--- src/rtl/jtcps2_obj_dma.sv ---
// CPS2 object table DMA: copies object RAM into the write half of a
// double-buffered frame table during vblank, then swaps halves.
module jtcps2_obj_dma (
    input  logic        clk,
    input  logic        rst,
    input  logic        vblank,
    input  logic        obj_en,
    input  logic        obj_page,
    output logic [12:0] ram_addr,
    output logic        ram_req,
    input  logic        ram_ok,
    input  logic [15:0] ram_data,
    output logic        tbl_we,
    output logic [12:0] tbl_waddr,
    output logic [15:0] tbl_wdata,
    output logic        rd_bank,
    output logic        busy,
    output logic        frame_done,
    output logic        abort
);

    typedef enum logic [1:0] {
        IDLE,
        REQ,
        WR,
        DONE
    } state_t;

    state_t      state;
    logic        vb_q;
    logic        page;
    logic [11:0] cnt;
    logic        y_neg;
    logic        attr_ff;
    logic        vb_rise;
    logic        vb_fall;
    logic        at_attr;
    logic        stop;

    assign vb_rise = vblank & ~vb_q;
    assign vb_fall = ~vblank & vb_q;
    assign at_attr = (cnt[1:0] == 2'd3);
    // the terminator entry is copied in full before stopping
    assign stop    = at_attr & (y_neg | attr_ff | (cnt[11:2] == 10'h3ff));

    // vblank edge detector reference
    always_ff @(posedge clk or posedge rst) begin
        if (rst) begin
            vb_q <= 1'b0;
        end else begin
            vb_q <= vblank;
        end
    end

    // copy sequencer: request a word, write it, advance or finish
    always_ff @(posedge clk or posedge rst) begin
        if (rst) begin
            state      <= IDLE;
            page       <= 1'b0;
            cnt        <= 12'd0;
            y_neg      <= 1'b0;
            attr_ff    <= 1'b0;
            ram_addr   <= 13'd0;
            ram_req    <= 1'b0;
            tbl_we     <= 1'b0;
            tbl_waddr  <= 13'd0;
            tbl_wdata  <= 16'd0;
            rd_bank    <= 1'b0;
            busy       <= 1'b0;
            frame_done <= 1'b0;
            abort      <= 1'b0;
        end else begin
            frame_done <= 1'b0;
            abort      <= 1'b0;
            unique case (state)
                IDLE: begin
                    if (vb_rise && obj_en) begin
                        page     <= obj_page;
                        cnt      <= 12'd0;
                        ram_addr <= {obj_page, 12'd0};
                        ram_req  <= 1'b1;
                        busy     <= 1'b1;
                        state    <= REQ;
                    end
                end
                REQ: begin
                    if (vb_fall) begin
                        // window closed: drop any data arriving now
                        ram_req <= 1'b0;
                        busy    <= 1'b0;
                        abort   <= 1'b1;
                        state   <= IDLE;
                    end else if (ram_ok) begin
                        ram_req   <= 1'b0;
                        tbl_we    <= 1'b1;
                        tbl_wdata <= ram_data;
                        tbl_waddr <= {~rd_bank, cnt};
                        if (cnt[1:0] == 2'd1) begin
                            y_neg <= ram_data[15];
                        end
                        if (cnt[1:0] == 2'd3) begin
                            attr_ff <= (ram_data[15:8] == 8'hff);
                        end
                        state <= WR;
                    end
                end
                WR: begin
                    tbl_we <= 1'b0;
                    if (vb_fall) begin
                        busy  <= 1'b0;
                        abort <= 1'b1;
                        state <= IDLE;
                    end else if (stop) begin
                        rd_bank    <= ~rd_bank;
                        frame_done <= 1'b1;
                        busy       <= 1'b0;
                        state      <= DONE;
                    end else begin
                        cnt      <= cnt + 12'd1;
                        ram_addr <= {page, cnt + 12'd1};
                        ram_req  <= 1'b1;
                        state    <= REQ;
                    end
                end
                DONE: begin
                    state <= IDLE;
                end
                default: begin
                    state <= IDLE;
                end
            endcase
        end
    end

endmodule

--- config.mk ---
export PLATFORM = asap7
export DESIGN_NAME = jtcps2_obj_dma
export DESIGN_NICKNAME = d
export VERILOG_FILES = /design/src/rtl/jtcps2_obj_dma.sv
export SDC_FILE = /design/constraint.sdc
export NUM_CORES = 1
export LEC_CHECK = 0
export BUFFER_PORTS_ARGS = -buffer_cell BUFx2_ASAP7_75t_R
export CAP_MARGIN = 20
export CORE_UTILIZATION = 35
export CORNER = TC
export DETAILED_ROUTE_END_ITERATION = 10
export PLACE_DENSITY = 0.58
export SYNTH_ARGS = -nofsm -noshare
export SYNTH_HDL_FRONTEND = slang
export SYNTH_SLANG_ARGS = --single-unit
--- constraint.sdc ---
# times in ps, capacitances in fF
create_clock -name clk -period 410 [get_ports clk]
set_clock_uncertainty 15 [all_clocks]
set_input_delay 61.5 -clock clk [delete_from_list [all_inputs] [get_ports clk]]
set_output_delay 61.5 -clock clk [all_outputs]
set_load 2 [all_outputs]
# Word level (Yosys, flattened, before mapping)
# Index checks and enable logic that the tools add are counted.
[totals]
regBits = 66
input_bits = 22
out_inout_bits = 48
[op_classes]
n_reduce_logical = 16
muxes = 32
bitwise = 9
add_sub_neg = 1
n_eq_ne = 15
[op_table]
columns = ["operator", "count"]
rows = [
  ["two-way mux 13 bit", 3],
  ["two-way mux 12 bit", 3],
  ["case mux 13 bit (2 select lines)", 1],
  ["case mux 12 bit (2 select lines)", 1],
  ["AND reduction 4 bit", 4],
  ["two-way mux 1 bit", 15],
  ["adder 12 x 1 -> 12 bit, second input constant", 1],
  ["inequality test 2 bit, second input constant", 6],
  ["equality test 10 bit, second input constant", 1],
  ["two-way mux 2 bit", 5],
  ["AND reduction 3 bit", 3],
  ["equality test 8 bit, second input constant", 1],
  ["case mux 2 bit (4 select lines)", 1],
  ["equality test 2 bit, second input constant", 3],
  ["inequality test 3 bit, second input constant", 2],
  ["case mux 1 bit (3 select lines)", 2],
  ["AND reduction 5 bit", 1],
  ["equality test 2 x 1 -> 1 bit, second input constant", 2],
  ["NOT 1 bit", 4],
  ["AND reduction 2 bit", 2],
  ["nonzero test 2 bit", 2],
  ["AND 1 bit", 3],
  ["nonzero test 3 bit", 1],
  ["zero test 2 bit", 1],
  ["other kinds (4)", 5],
]

# Depth between registers and ports, before layout
# Gate-level depths: netlist (run 1).
[depth]
word_depth = 6
ltp_mapped = 7
mapped_depth_nobuf = 5

# Least setup slack after synthesis (run 1)
# Ideal clock, no wire load.
[synth_timing]
path_kind = "flip-flop to flip-flop"
start = "register, netlist name ram_addr[0]"
end = "register ram_addr[1]"
path_slack_ps = 84.4
arrival_ps = 291.3
stages_incl_launch_ff = 8
required_time_ps = 375.6
setup_ps = 19.4
cell_sequence = "DFFASRHQNx1 BUFx6f OR5x1 OR4x1 OAI21x1 BUFx3 AO32x1 AO21x1"
[synth_rtl]
columns = ["element", "line_no", "rtl"]
rows = [
  ["end signal: assignment", "80", "ram_addr <= {obj_page, 12'd0};"],
  ["end signal: assignment", "120", "ram_addr <= {page, cnt + 12'd1};"],
  ["end: declaration", "9", "output logic [12:0] ram_addr,"],
]

==> out/metrics.csv, run 1 <==
stage;metric;value;unit
synth;area leader, netlist;DFFASRHQNx1;
critical_path;CP cell instances;OR5x1 > OR4x1 > OAI21x1 > BUFx3 > AND3x1 > AO21x1;
detailed_routing;DR WL/cell;1.62;um
timing;Slew Viols, Final;0;
floorplan;initial core utilization;35.9;%
detailed_routing;Remaining DRCs;0;
timing;Final Cycle Share;87.3;%
placed_design;dpl cells;459;
critical_path;Crit path buffers/inverters;1;
power;Leakage;34.1;nW
placed_design;IO Port Bufs;69;
detailed_routing;iteration count of the initial detailed-routing pass;2;
timing;Final WS setup;52.0;ps
timing;hold slack;10.1;ps
run_status;status;finished clean;
clock_tree;TritonCTS Buffers;5;
timing;max_slew headroom;24.2;%
worst_hold_path;Tightest Hold Check Type;primary input to flop;
placed_design;worst slack, placed;62.5;ps
timing;FMAX;2.79;GHz
floorplan;Rows;38;
timing;RSZ-0062 raised after global routing;false;
floorplan;num ports;70;
critical_path;CP endpoint kind;flop;
synth;Yosys reg bits;54;
worst_hold_path;Hold Path Depth;3;
final_layout;Area Overhead vs Synth;26.7;%
floorplan;die area;156;um^2
clock_tree;CTS max path bufs;2;
global_route;remaining global-route overflow;0;
timing;final hold vios;0;
floorplan;die width;12.5;um
timing;slew of the pin with the lowest slew margin;243;ps
synth;Mapped Cells;266;
synth;top cells by area, synth;DFFASRHQNx1 (53%), OA21x2 (10%), INVx1 (5.9%);
clock_tree;CTS Sinks;54;
critical_path;WP data arrival;388;ps
final_layout;n_diodes;0;
clock_tree;Clk pin slew, worst setup/hold paths;48;ps
global_route;via count of the first global-routing pass;2684;
detailed_routing;Initial DRC Count;64;
final_layout;commonest cells after routing, fill and taps aside;BUFx2 (78), DFFASRHQNx1 (54), TIEHIx1 (54);
synth;proportion of synthesized chip area in sequential cells;53.3;%
critical_path;CP Launch Type;flop;
floorplan;core region area;107;um^2
critical_path;Max FO, Critical Path;7;
global_route;global-route wire length before repair;1230;um
critical_path;R2R depth;6;
synth;Synth Cell Area;38.4;um^2
final_layout;most common cell after layout, fill and taps aside;BUFx2;
clock_tree;clock latency on the worst-skew pair;60;ps
synth;syn avg cell area;0.144;um^2
power;PD cells;10500;mW/mm^2
clock_tree;hold buffers post-CTS;2;
clock_tree;H-tree depth;2;
placed_design;DP HPWL;555;um
job;maxcap violations;0;
critical_path;CP top delay family;simple AND/OR/NAND/NOR gates;
clock_tree;clock root buffer master;BUFx2;
detailed_routing;Via density;5.91;
power;Tot Pwr;0.510;mW
critical_path;crit-path max cell delay;84;ps
final_layout;share of cells above drive strength 1;39.2;%
detailed_routing;Total Wirelength;762;um
clock_tree;TritonCTS clock tree;built;
synth;total number of yosys warnings;1;
critical_path;Setup CP Type;flop to flop;
final_layout;Non-Filler Instances;471;
detailed_routing;DR vias;2785;
timing;final setup TNS;0;ps
critical_path;Crit. path cell count;6;
global_route;Overall Global Routing Usage;6.14;%
synth;share of the synthesized area in the top cell type;53.3;%
critical_path;highest-delay cell along the critical path;DFFASRHQNx1;
clock_tree;postcts setup bufs;0;
floorplan;die height;12.5;um
detailed_routing;Final ANT Viol Nets;0;
critical_path;Worst Path Required;440;ps
synth;library cells used by synthesis;28;
placed_design;GPL Wtd Cong;0.521;
timing;Final setup violation count;0;
timing;post-layout min period;358;ps
clock_tree;post-CTS sizing;0;
final_layout;nets;416;
global_route;pin count of the biggest net entering global routing;55;
power;VDD IR-drop max;3560;uV
metrics by stage:
stage	area, um^2	util, %
final	48.7	45.5
after floorplan	40.8	-
after global placement	47.6	44.5
after global routing	48.7	45.5
after CTS	48.5	45.4
after detailed placement	47.6	44.5
path summary, 6_finish.rpt:
path,start,endpoint,slack (ps)
max,ram_addr[1],ram_addr[8],52
min,ram_ok,ram_req,10
max reg2reg,ram_addr[1],ram_addr[8],52
min reg2reg,ram_addr[12],ram_addr[12],40
max in group asynchronous,rst,tbl_waddr[0],293
min in group asynchronous,rst,tbl_wdata[1],33
worst reg2reg max path: cells and delay by family, from the launching register on:
family | cells | stage delay [ps]
and+or+nand+nor | 3 | 158
DFF | 1 | 84
AOI/OAI and AO/OA | 2 | 53
buffers and inverters | 1 | 34
metal layers:
layer	track usage (%)	up-vias	wire (um)
M1	-	1057	-
M2	13.3	1538	285
M3	12.2	148	360
M4	2.33	42	75
M5	2.38	0	40
M6	0	0	0
M7	0	-	0
flip-flops by register name, summed over array words and instances (netlist names), 2 cells and up:
name       cells
tbl_wdata     16
ram_addr      13
tbl_waddr     13
state          2
power breakdown:
part | internal, mW | total (mW) | switching, mW
clock network | 0.0321 | 0.0814 | 0.0493
logic | 0.102 | 0.200 | 0.0976
registers | 0.203 | 0.229 | 0.0259
cell families after synthesis:
logic type                synth area share (%)
and+or+nand+nor                           18.2
AOI/OAI and AO/OA                         19.3
buffers and inverters                     8.23
DFF                                       53.3
xor gates and xnor gates                 0.835
other                                    0.114
final cells by class:
class | count | area, um^2
multi-input cells | 149 | 14.8
clock buffers | 7 | 0.744
well taps | 76 | 2.22
fillers | 616 | 58.2
repair buffers | 78 | 5.76
inverters | 52 | 2.29
clock inverters | 1 | 0.0875
flip-flops and latches | 54 | 20.5
tie cells | 54 | 2.36
cell usage after synthesis, drive strengths merged:
master	instances
BUF	10
AOI211	1
OR5	2
OR2	20
AO21	12
DFFASRHQN	54
AOI21	4
OAI21	6
AND2	5
AO32	2
NOR2	7
AOI22	1
TIEHI	1
AND4	4
AND3	12
NAND2	19
INV	52
OR4	4
AO22	1
XNOR2	2
OA21	38
AO211	1
OA211	1
AO221	2
OR3	5
Power figures use the tool's default switching activity.
==> run 2, diff against run 1 <==
Settings changed: CORE_ASPECT_RATIO from default to 1.25.
==> run 2 against run 1 <==
  * Wire length decreased by 2.2%
  * Largest cell class unchanged
  * Sequential cell count unchanged
  * Die area increased by 0.17%
  * Via count decreased by 3.7%
  * First-iteration DRC count is 6.3% higher
  * Global-route usage fell by 0.067 points
==> out/metrics.csv, run 2 (synthesis gave the netlist of run 1 again) <==
stage;metric;value;unit
run_status;status;finished clean;
timing;slew of the pin with the lowest slew margin;237;ps
detailed_routing;top layer in use;M5;
timing;post-layout min period;357;ps
timing;final hold vios;0;
clock_tree;clock latency on the worst-skew pair;59;ps
clock_tree;clock root buffer master;BUFx4;
clock_tree;H-tree depth;2;
floorplan;initial core utilization;35.4;%
final_layout;most common cell after layout, fill and taps aside;BUFx2;
floorplan;Rows;43;
global_route;global-route wire length before repair;1220;um
clock_tree;CTS max path bufs;2;
global_route;via count of the first global-routing pass;2523;
critical_path;Setup CP Type;flop to flop;
timing;Slew Viols, Final;0;
detailed_routing;Final ANT Viol Nets;0;
critical_path;Worst Path Required;438;ps
detailed_routing;Total Wirelength;745;um
power;VDD IR-drop max;3530;uV
timing;FMAX;2.80;GHz
detailed_routing;DR vias;2682;
detailed_routing;M2 wire length;285;um
critical_path;worst r2r src;ram_addr[1];
critical_path;R2R depth;6;
final_layout;Area Overhead vs Synth;26.6;%
timing;Final setup violation count;0;
final_layout;Non-Filler Instances;478;
critical_path;Critical Path End;ram_addr[8];
floorplan;num ports;70;
detailed_routing;DR WL/cell;1.56;um
clock_tree;TritonCTS Buffers;5;
job;maxcap violations;0;
global_route;pin count of the biggest net entering global routing;55;
critical_path;r2r setup slk;53;ps
placed_design;dpl cells;469;
clock_tree;Clk pin slew, worst setup/hold paths;28;ps
timing;RSZ-0062 raised after global routing;false;
final_layout;commonest cells after routing, fill and taps aside;BUFx2 (72), DFFASRHQNx1 (54), TIEHIx1 (54);
power;PD cells;10400;mW/mm^2
critical_path;Worst Setup SP;ram_addr[1];
placed_design;worst slack, placed;57.0;ps
critical_path;terminus of the critical flop-to-flop path;ram_addr[8];
timing;max_slew headroom;26.0;%
floorplan;die height;13.7;um
detailed_routing;Initial DRC Count;68;
placed_design;DP HPWL;555;um
timing;Final WS setup;53.4;ps
detailed_routing;M3 Wirelength;363;um
clock_tree;postcts setup bufs;0;
placed_design;IO Port Bufs;69;
final_layout;biggest regs;tbl_wdata (16), ram_addr (13), tbl_waddr (13);
critical_path;WP data arrival;384;ps
final_layout;Fill cells;596;
power;Tot Pwr;0.505;mW
critical_path;CP endpoint kind;flop;
global_route;Overall Global Routing Usage;6.08;%
detailed_routing;iteration count of the initial detailed-routing pass;2;
timing;final setup TNS;0;ps
global_route;remaining global-route overflow;0;
floorplan;die area;156;um^2
placed_design;GPL Wtd Cong;0.527;
final_layout;n_diodes;0;
final_layout;share of cells above drive strength 1;38.8;%
floorplan;core region area;108;um^2
floorplan;die width;11.4;um
worst_hold_path;Tightest Hold Check Type;primary input to flop;
final_layout;Core Util, Final;44.9;%
final_layout;max reg flops;16;
critical_path;Max FO, Critical Path;7;
timing;Final Cycle Share;87.0;%
detailed_routing;Via density;5.61;
final_layout;nets;413;
clock_tree;CTS Sinks;54;
detailed_routing;Remaining DRCs;0;
clock_tree;TritonCTS clock tree;built;
final_layout;Top reg by flops;tbl_wdata;
detailed_routing;M4 Wirelength;54;um
power;Leakage;33.8;nW
critical_path;CP Launch Type;flop;
-- run 2: cell count changes in the layout (fill, tap and decap cells not counted) --
cell,before,now
BUFx4,0,5
INVx3,0,1
INVx4,1,0
BUFx2,78,72
BUFx8,1,0
BUFx10,1,0
-- run 2: how the worst min path moves through the flow --
| stage | start | to | cells after the start |
|---|---|---|---|
| CTS | vblank | vb_q | 2 |
| global route | vblank | vb_q | 2 |
| global placement | tbl_we | tbl_we | 1 |
| floorplan | vblank | vb_q | 0 |
| finish | vblank | vb_q | 2 |
| detailed placement | ram_addr[12] | ram_addr[12] | 1 |
-- run 2: layer usage --
layer | track usage, % | vias to the layer above
M1 | - | 1051
M2 | 13.7 | 1465
M3 | 11.6 | 123
M4 | 1.81 | 43
M5 | 2.82 | 0
M6 | 0 | 0
M7 | 0 | -
-- run 2: power breakdown --
part | total [mW] | switching, mW | internal [mW]
sequential | 0.230 | 0.0264 | 0.204
combinational | 0.199 | 0.0970 | 0.102
clock | 0.0758 | 0.0477 | 0.0281
-- run 2: worst max-delay path, cell delays in order (launching register included) --
cell,delay [ps]
DFFASRHQNx1,80
OR5x1,71
OR4x1,58
OAI21x1,39
BUFx3,34
AND3x1,25
AO21x1,16
-- run 2: layout make-up --
class	count	area, um^2	share of cell area, %
tap	86	2.51	5.15
timing repair buffer	75	5.54	11.4
inverter	52	2.29	4.70
tie	54	2.36	4.85
clock buffer	7	0.656	1.35
clock inverter	1	0.0729	0.150
multi-input combinational	149	14.8	30.3
sequential	54	20.5	42.1
-- run 2: repair_timing --
item | in CTS | in global routing
resized for setup | 0 | 0
hold buffers | 1 | 0
endpoints found under the hold margin | 1 | 0
-- run 2: stage by stage --
| stage | cell area, um^2 | hold slack [ps] |
|---|---|---|
| global placement | 47.9 | 42.5 |
| detailed placement | 47.9 | 41.9 |
| global route | 48.7 | 1.73 |
| floorplan | 40.8 | 36.1 |
| finish | 48.7 | 5.59 |
| CTS | 48.7 | 3.36 |
==> run 3, diff against run 2 <==
Settings changed: BUFFER_PORTS_ARGS -buffer_cell BUFx2_ASAP7_75t_R to default, DONT_BUFFER_PORTS from default to 1, PLACE_DENSITY 0.58 to 0.52.
==> run 3 against run 2 <==
  * Non-clock buffer count fell by 64
  * Final area down 9.8%
  * First-iteration DRC count decreased by 60%
  * Critical path depth unchanged
  * Core utilization decreased by 4.4 points
  * Final cell count down 14%
  * Via count fell by 7.2%
  * Sequential cell count did not move
  * Clock-buffer cell count is the same
  * Worst setup slack better by 2.4 ps
  * Die area unchanged
  * Highest routed layer unchanged
==> out/metrics.csv, run 3 (synthesis gave the netlist of run 1 again) <==
stage;metric;value;unit
critical_path;Max FO, Critical Path;8;
final_layout;post-route cell area;43.9;um^2
global_route;global-route wire length before repair;1220;um
floorplan;die height;13.7;um
detailed_routing;Remaining DRCs;0;
final_layout;share of cells above drive strength 1;26.6;%
timing;Final setup violation count;0;
clock_tree;clock latency on the worst-skew pair;59;ps
critical_path;Setup CP Type;flop to flop;
final_layout;n_diodes;0;
critical_path;WP data arrival;382;ps
power;Tot Pwr;0.450;mW
floorplan;die width;11.4;um
worst_hold_path;worst hold start;obj_page;
global_route;Overall Global Routing Usage;6.23;%
final_layout;Non-Filler Instances;413;
clock_tree;CTS max path bufs;2;
global_route;remaining global-route overflow;0;
timing;Slew Viols, Final;0;
placed_design;Post-DP Area;42.7;um^2
final_layout;commonest cells after routing, fill and taps aside;DFFASRHQNx1 (54), TIEHIx1 (54), INVx1 (51);
critical_path;terminus of the critical flop-to-flop path;ram_addr[8];
final_layout;nets;349;
critical_path;CP Launch Type;flop;
detailed_routing;Via density;6.03;
floorplan;die area;156;um^2
critical_path;CP endpoint kind;flop;
final_layout;max reg flops;16;
clock_tree;postcts setup bufs;0;
timing;final hold vios;0;
floorplan;num ports;70;
timing;post-layout min period;354;ps
timing;FMAX;2.82;GHz
timing;Final Cycle Share;86.4;%
detailed_routing;DR WL/cell;1.87;um
power;PD cells;10300;mW/mm^2
detailed_routing;Final ANT Viol Nets;0;
placed_design;DP HPWL;551;um
placed_design;IO Port Bufs;0;
final_layout;Area Overhead vs Synth;14.2;%
clock_tree;clock root buffer master;BUFx4;
power;Leakage;28.3;nW
critical_path;R2R depth;6;
run_status;status;finished clean;
clock_tree;CTS Sinks;54;
clock_tree;TritonCTS clock tree;built;
final_layout;biggest regs;tbl_wdata (16), ram_addr (13), tbl_waddr (13);
critical_path;Critical Path End;ram_addr[8];
detailed_routing;DR vias;2489;
floorplan;core region area;108;um^2
global_route;pin count of the biggest net entering global routing;55;
placed_design;GPL Wtd Cong;0.514;
timing;RSZ-0062 raised after global routing;false;
detailed_routing;Initial DRC Count;27;
floorplan;Rows;43;
clock_tree;Clk pin slew, worst setup/hold paths;28;ps
clock_tree;H-tree depth;2;
final_layout;Top reg by flops;tbl_wdata;
clock_tree;TritonCTS Buffers;5;
floorplan;initial core utilization;35.4;%
critical_path;r2r setup slk;56;ps
critical_path;Worst Path Required;437;ps
placed_design;dpl cells;399;
final_layout;Core Util, Final;40.5;%
timing;slew of the pin with the lowest slew margin;241;ps
final_layout;Multi-input gate area;14.8;um^2
detailed_routing;iteration count of the initial detailed-routing pass;3;
final_layout;Sequential Area;20.5;um^2
critical_path;worst r2r src;ram_addr[0];
power;VDD IR-drop max;3180;uV
worst_hold_path;Tightest Hold Check Type;primary input to flop;
timing;max_slew headroom;24.6;%
detailed_routing;Total Wirelength;772;um
global_route;via count of the first global-routing pass;2355;
job;maxcap violations;0;
timing;final setup TNS;0;ps
final_layout;Fill cells;570;
critical_path;Worst Setup SP;ram_addr[0];
-- run 3: changes by cell type in the layout (fill, tap and decap cells not counted), sizes merged --
cell / delta
INV: -1
BUF: -64
-- run 3: area by class of cell --
cell class              count  area share [%]
repair buffers             11            1.96
multi-input cells         149            33.6
well taps                  86            5.71
flip-flops and latches     54            46.6
inverters                  52            5.21
tie cells                  54            5.38
clock buffers               7            1.49
-- run 3: routing by layer --
layer | routed length (um) | global-route usage, %
M4 | 75 | 2.60
M5 | 40 | 2.33
M2 | 282 | 13.2
M7 | 0 | 0
M6 | 0 | 0
M3 | 374 | 12.4
-- run 3: what timing repair did --
| item | in CTS | in global routing |
|---|---|---|
| gates resized for setup | 0 | 0 |
| hold buffers | 5 | 2 |
| hold endpoints to repair | 5 | 2 |
-- run 3: power by group --
group / switching (mW) / total [mW] / internal [mW]
logic: 0.0828 / 0.146 / 0.0630
clock network: 0.0455 / 0.0726 / 0.0271
registers: 0.0283 / 0.232 / 0.204
-- run 3: how the worst min path moves through the flow --
stage	to	cells past startpoint
global route	ram_addr[12]	3
finish	ram_addr[12]	3
detailed placement	vb_q	0
global placement	vb_q	0
CTS	ram_addr[12]	3
floorplan	vb_q	0
-- run 3: metrics by stage --
| stage | hold slack [ps] | setup WS, ps |
|---|---|---|
| finish | 3.03 | 55.8 |
| floorplan | 36.1 | 84.3 |
| detailed placement | 36.3 | 64.3 |
| global placement | 36.3 | 67.0 |
| global route | 0.144 | 47.2 |
| CTS | 1.72 | 59.6 |
-- run 3: worst max-delay path, cell delays in order (launching register included) --
cell and delay, ps:
DFFASRHQNx1 86, OR5x1 74, OR4x1 59, OAI21x1 28, BUFx3 32, AND3x1 27
AO21x1 16
